### config.mk
export PLATFORM = asap7
export DESIGN_NAME = effect_tremolo_mc
export DESIGN_NICKNAME = d
export VERILOG_FILES = /design/src/rtl/tremolo_pkg.sv /design/src/rtl/tremolo_lfo_gain.sv /design/src/rtl/effect_tremolo_mc.sv
export SDC_FILE = /design/constraint.sdc
export NUM_CORES = 2
export LEC_CHECK = 0
export BUFFER_PORTS_ARGS = -buffer_cell BUFx2_ASAP7_75t_R
export CORE_ASPECT_RATIO = 0.5
export CORE_MARGIN = 1.2
export CORE_UTILIZATION = 65
export CORNER = BC
export DETAILED_ROUTE_END_ITERATION = 12
export GPL_TIMING_DRIVEN = 0
export PLACE_DENSITY = 0.88
export SLEW_MARGIN = 20
export SYNTH_ARGS = -nofsm -noshare
export SYNTH_HDL_FRONTEND = slang
export SYNTH_SLANG_ARGS = --single-unit
### constraint.sdc
# times in ps, capacitances in fF
create_clock -name i_clk -period 2270 [get_ports i_clk]
set_input_delay 227 -clock i_clk [delete_from_list [all_inputs] [get_ports i_clk]]
set_output_delay 227 -clock i_clk [all_outputs]
set_load 2 [all_outputs]
### src/rtl/tremolo_pkg.sv
// Shared definitions for the multi-channel tremolo effect.
//
// Contents:
//   wave_e    - LFO waveform select (triangle, square, falling saw, reserved)
//   RATE_INC  - per-accepted-sample phase increment for each i_rate code
//   GAIN_ONE  - unity gain in Q1.16
//   lfo_value - maps the top 17 phase bits to a 16-bit unsigned LFO level
package tremolo_pkg;

    typedef enum logic [1:0] {
        TRI = 2'd0,
        SQR = 2'd1,
        SAW = 2'd2,
        RSV = 2'd3
    } wave_e;

    // Roughly 1, 2, 3, 4, 6, 8, 12 and 20 Hz at 48 kHz with a 24-bit accumulator.
    localparam int unsigned RATE_INC [8] = '{350, 700, 1049, 1398, 2097, 2796, 4194, 6991};

    localparam logic [16:0] GAIN_ONE = 17'd65536;

    // ph is the phase MSB followed by the next 16 bits.
    function automatic logic [15:0] lfo_value(input wave_e wave, input logic [16:0] ph);
        logic [15:0] lvl;
        case (wave)
            SQR:     lvl = ph[16] ? 16'hFFFF : 16'h0000;
            SAW:     lvl = ~ph[16:1];
            // Reserved code falls back to triangle.
            default: lvl = ph[16] ? ~ph[15:0] : ph[15:0];
        endcase
        return lvl;
    endfunction

endpackage

### src/rtl/tremolo_lfo_gain.sv
// LFO-to-gain conversion for one tremolo channel (purely combinational).
//
// Ports:
//   phase_top - top 17 bits of the channel phase (MSB first)
//   wave      - waveform select
//   depth     - modulation depth, 0 = none, 255 = ~full
//   gain      - Q1.16 unsigned gain, 257..65536
import tremolo_pkg::*;

module tremolo_lfo_gain (
    input  logic [16:0] phase_top,
    input  wave_e       wave,
    input  logic [7:0]  depth,
    output logic [16:0] gain
);

    logic [15:0] lfo;
    logic [15:0] lfo_inv;
    logic [23:0] atten_full;
    logic [15:0] atten;

    assign lfo        = lfo_value(wave, phase_top);
    // 65535 - L is just the bitwise complement for a 16-bit value.
    assign lfo_inv    = ~lfo;
    assign atten_full = {8'd0, lfo_inv} * {16'd0, depth};
    // Largest attenuation is 65535*255 >> 8 = 65279, so gain never drops below 257.
    assign atten      = 16'(atten_full >> 8);
    assign gain       = GAIN_ONE - {1'b0, atten};

endmodule

### src/rtl/effect_tremolo_mc.sv
// Multi-channel tremolo (amplitude modulation) with an internal phase-accumulator LFO.
//
// The LFO advances once per accepted enabled frame. Each frame passes through a fixed
// two-stage pipeline: stage 1 captures samples and per-channel gain, stage 2 applies
// the gain with round-half-up and drives the outputs. Disabled mode uses the same
// pipeline with unity gain, so bypass latency matches active latency.
//
// Build option: define TREMOLO_STEREO_PHASE_EN to give channel c the phase offset
// c * 2^PHASE_W / CH (spread / auto-pan tremolo, one gain datapath per channel).
// Without it all channels share a single gain computed from the base phase.
//
// Ports:
//   i_clk     - system clock
//   i_rst_n   - asynchronous active-low reset
//   i_valid   - one-cycle strobe, i_data holds a new frame
//   i_enable  - 1 = tremolo active, 0 = bypass and hold LFO at its start phase
//   i_rate    - LFO rate select (index into RATE_INC)
//   i_wave    - 0 triangle, 1 square, 2 falling saw, 3 triangle
//   i_depth   - modulation depth
//   i_data    - CH packed signed samples, channel 0 in the LSBs
//   o_data    - CH packed processed samples, held between strobes
//   o_valid   - i_valid delayed by exactly two cycles
import tremolo_pkg::*;

module effect_tremolo_mc #(
    parameter int DATA_W  = 16,
    parameter int CH      = 2,
    parameter int PHASE_W = 24
) (
    input  logic                 i_clk,
    input  logic                 i_rst_n,
    input  logic                 i_valid,
    input  logic                 i_enable,
    input  logic [2:0]           i_rate,
    input  logic [1:0]           i_wave,
    input  logic [7:0]           i_depth,
    input  logic [CH*DATA_W-1:0] i_data,
    output logic [CH*DATA_W-1:0] o_data,
    output logic                 o_valid
);

    localparam logic [PHASE_W-1:0] PHASE_START = {1'b1, {(PHASE_W-1){1'b0}}};
    localparam int                 PROD_W      = DATA_W + 18;
    localparam logic signed [PROD_W-1:0] ROUND_HALF = PROD_W'(32768);

    // Gain is at most 1.0, so the rounded result always fits DATA_W bits.
    function automatic logic signed [DATA_W-1:0] scale_round(
        input logic signed [DATA_W-1:0] x,
        input logic [16:0]              g
    );
        logic signed [PROD_W-1:0] prod;
        prod = $signed({{18{x[DATA_W-1]}}, x}) * $signed({{(DATA_W+1){1'b0}}, g});
        prod = prod + ROUND_HALF;
        return DATA_W'(prod >>> 16);
    endfunction

    logic [PHASE_W-1:0] phase;
    wave_e              wave_sel;
    logic [16:0]        gain [CH];

    assign wave_sel = wave_e'(i_wave);

    // The gain for a frame is derived from the phase before this frame advances it.
    always_ff @(posedge i_clk or negedge i_rst_n) begin
        if (!i_rst_n) begin
            phase <= PHASE_START;
        end else if (!i_enable) begin
            phase <= PHASE_START;
        end else if (i_valid) begin
            phase <= phase + PHASE_W'(RATE_INC[i_rate]);
        end
    end

`ifdef TREMOLO_STEREO_PHASE_EN
    for (genvar c = 0; c < CH; c++) begin : g_lfo
        logic [PHASE_W-1:0] phase_c;
        assign phase_c = phase + PHASE_W'(64'(c) * ((64'd1 << PHASE_W) / 64'(CH)));
        tremolo_lfo_gain u_lfo_gain (
            .phase_top (phase_c[PHASE_W-1 -: 17]),
            .wave      (wave_sel),
            .depth     (i_depth),
            .gain      (gain[c])
        );
    end
`else
    logic [16:0] gain_shared;
    tremolo_lfo_gain u_lfo_gain (
        .phase_top (phase[PHASE_W-1 -: 17]),
        .wave      (wave_sel),
        .depth     (i_depth),
        .gain      (gain_shared)
    );
    for (genvar c = 0; c < CH; c++) begin : g_gain_fanout
        assign gain[c] = gain_shared;
    end
`endif

    // ---- Stage 1: capture samples and gain ----
    logic signed [DATA_W-1:0] x_p1    [CH];
    logic [16:0]              gain_p1 [CH];
    logic                     vld_p1;

    always_ff @(posedge i_clk or negedge i_rst_n) begin
        if (!i_rst_n) begin
            vld_p1 <= 1'b0;
            for (int c = 0; c < CH; c++) begin
                x_p1[c]    <= '0;
                gain_p1[c] <= '0;
            end
        end else begin
            vld_p1 <= i_valid;
            if (i_valid) begin
                for (int c = 0; c < CH; c++) begin
                    x_p1[c]    <= i_data[c*DATA_W +: DATA_W];
                    gain_p1[c] <= i_enable ? gain[c] : GAIN_ONE;
                end
            end
        end
    end

    // ---- Stage 2: multiply, round, register outputs ----
    logic [CH*DATA_W-1:0] data_p2;
    logic                 vld_p2;

    always_ff @(posedge i_clk or negedge i_rst_n) begin
        if (!i_rst_n) begin
            data_p2 <= '0;
            vld_p2  <= 1'b0;
        end else begin
            vld_p2 <= vld_p1;
            if (vld_p1) begin
                for (int c = 0; c < CH; c++) begin
                    data_p2[c*DATA_W +: DATA_W] <= scale_round(x_p1[c], gain_p1[c]);
                end
            end
        end
    end

    assign o_data  = data_p2;
    assign o_valid = vld_p2;

endmodule

==> impl_metrics.py <==
metrics = {
    "routing": {
        "drt-m2-wl_um": 2530,
        "wl_per_cell_um": 2.229,
        "via_per_inst": 7.453,
        "routed_wl_um": 9103,
        "drtAntennaViolNets": 0,
        "wl_m3_um": 4686,
        "drc": 0,
        "wl_m4_um": 1520,
        "first_pass_iters": 4,
        "vias": 30440,
        "drtIter0Drc": 684,
    },
    "grt": {
        "grt_overflow_total": 0,
        "grt_use_total": 0.1453,
        "grt_max_degree": 46,
        "grtUsagem2": 0.3152,
        "grt_pass1_wl_um": 14580,
        "grt_pass1_vias": 29450,
        "grt_util_m4": 0.04568,
        "m3_usage": 0.3100,
        "busiest_layer": "M2",
    },
    "synth": {
        "synth-seq-cells": 107,
        "yosysUniqueCellTypes": 44,
        "synth-seq-area-share": 0.09773,
        "yosysWarnings": 1,
        "synthTopCellsByArea": "FAx1 (22%), NOR2x1 (12%), DFFASRHQNx1 (9.8%)",
        "synthCells": 3725,
        "ys_async_sr_fraction": 1.000,
        "synth_area_um2": 415.0,
        "synth.largest_area_cell": "FAx1",
        "avgSynthCellArea_um2": 0.1114,
        "synth_top_area_frac": 0.2248,
        "synth_ff_type": "DFFASRHQNx1",
    },
    "place": {
        "placed_cells": 4068,
        "hpwl_um": 7604,
        "io_buffers": 72,
        "routabilityCongestion": 0.6814,
    },
    "sta": {
        "rsz0062_at_grt": "no",
        "max_clock_freq_mhz": 1109,
        "whs_ps": 46.37,
        "worst_pin_slew_ps": 120.5,
        "setup_viol": 0,
        "skew_ps": 5.501,
        "hold_viol_final": 0,
        "tns_ps": 0,
        "relSlewSlack": 0.6235,
        "finalCritPeriodShare": 0.3971,
        "period_needed_ps": 901.5,
        "slew_violations": 0,
    },
    "worst_hold_path": {
        "hold_class": "flop to flop",
        "hold_path_depth": 1,
        "hold-path-endpoint": "o_data[12]",
        "worstHoldStart": "o_data[12]",
    },
    "outcome": {
        "status": "completed",
    },
    "layout": {
        "layout-drive-gt1-share": 0.3206,
        "diodes": 0,
        "area_delta_synth_final_pct": 4.317,
        "nets": 4422,
        "final_common_cell": "INVx1",
        "layout_common_cells": "INVx1 (833), NOR2x1 (551), FAx1 (457)",
        "final_cells": 4084,
        "final_util": 0.6922,
    },
    "clock_network": {
        "cts.sink_count": 107,
        "cts_hold_buf": 0,
        "clock_latency_ps": 50,
        "postCtsSetupRepairBufs": 0,
        "htreeDepth": 3,
        "cts_root_buf": "BUFx8",
        "ctsResizeCount": 0,
        "cts_tree": "built",
        "cts_buffers": 9,
        "clk_path_buf_depth": 2,
        "clk_pin_slew_ps": 16,
    },
    "worst_setup_path": {
        "rr_endpoint": "o_data[30]",
        "critPathMaxFanout": 10,
        "worstSetupPathType": "primary input to flop",
        "slowest_stage": "FAx1",
        "cp-end-kind": "flop",
        "reg2reg_from": "gain_p1[1]",
        "reg2reg_depth": 26,
        "r2r_slack_ps": 1453,
        "worst-path-buf-inv": 6,
        "cp_data_arrival_time_ps": 944,
        "startpoint_type": "primary input",
        "cpLargestDelayFamily": "simple AND/OR/NAND/NOR gates",
        "cp.required_ps": 2312,
        "slowest_delay_ps": 82,
    },
    "die": {
        "row_count": 65,
        "initial_core_util": 0.6635,
        "fp.dieH_um": 20.27,
        "coreArea_um2": 625.5,
        "die_w_um": 38.14,
        "die_area_um2": 772.9,
        "ios": 82,
    },
    "flow_run": {
        "cap_viol_max_count": 0,
    },
}
==> routing by layer <==
metal / up-vias / part of all wire
M7: - / 0.0015
M6: 6 / 0.0018
M5: 20 / 0.037
M4: 313 / 0.17
M3: 2592 / 0.51
M2: 16970 / 0.28
M1: 10530 / -
==> worst max path at each step <==
stage / cells after the start / slack [ps] / from / end
finish: 25 / 1369 / i_wave[0] / gain_p1[15]
global route: 25 / 1345 / i_wave[0] / gain_p1[15]
CTS: 25 / 1372 / i_wave[0] / gain_p1[15]
detailed placement: 25 / 1321 / i_wave[0] / gain_p1[15]
global placement: 25 / 1331 / i_wave[0] / gain_p1[15]
floorplan: 25 / 1373 / i_wave[0] / gain_p1[15]
==> through the flow <==
step / setup WS [ps] / area [µm²]
after floorplan: 1373 / 419.7
after global placement: 1331 / 429.7
after detailed placement: 1321 / 430.3
after CTS: 1372 / 433.0
final: 1369 / 433.0
after global routing: 1345 / 433.0
==> state kept, by name, summed over array words and instances, names as in the netlist <==
register,cells
gain_p1,17
o_valid,1
phase,24
o_data,32
vld_p1,1
x_p1,32
==> cells by family (layout without fill, tap and decap cells) <==
group,count (synthesis),after routing,share of synthesized area
adder cells (fa/ha/maj),561,561,0.2576
other,1,107,0.0001054
AO/OA/AOI/OAI,419,419,0.1162
flip-flops,107,107,0.09773
AND/OR/NAND/NOR,1243,1243,0.2682
buffers and inverters,1049,1139,0.1267
XOR/XNOR,345,345,0.1334
==> worst register-to-register path: stages, from the launching register on <==
cell and delay, ps:
DFFASRHQNx1 53, BUFx2 29, BUFx2 33, BUFx2 40, BUFx2 42, NOR2x1 23, FAx1 92, OR4x1 40
INVx1 11, FAx1 38, BUFx2 30, OR4x1 32, NAND2x1 13, FAx1 74, INVx1 20, OR3x1 15
AO22x1 15, AND5x1 27, NAND2x1 9, AO22x1 20, OA21x2 21, OA31x2 22, OA211x2 27, OR3x1 27
OA21x2 21, XNOR2x2 20, AO21x1 13
==> cells in the mapped netlist, types with 80 or more instances <==
cell type	count
NAND2x1	109
AO21x1	132
DFFASRHQNx1	107
OR2x2	109
XNOR2x2	242
MAJx2	104
NOR2x1	551
XOR2x2	102
AND2x2	241
FAx1	457
INVx1	833
OA21x2	84
BUFx2	211
OR3x1	80
==> layout make-up <==
type,count,area [µm²]
plain buffers,215,16.08
clock buffers,12,2.056
clock inverters,4,0.5686
fillers,2953,192.5
inverters,834,36.49
multi-input cells,2568,321.9
flip-flops and latches,107,40.56
well taps,163,4.753
tie cells,107,4.680
repair buffers,74,5.905
Power is not shown: default switching activity piles up to over one toggle a cycle in this logic, so the estimate is an artifact.
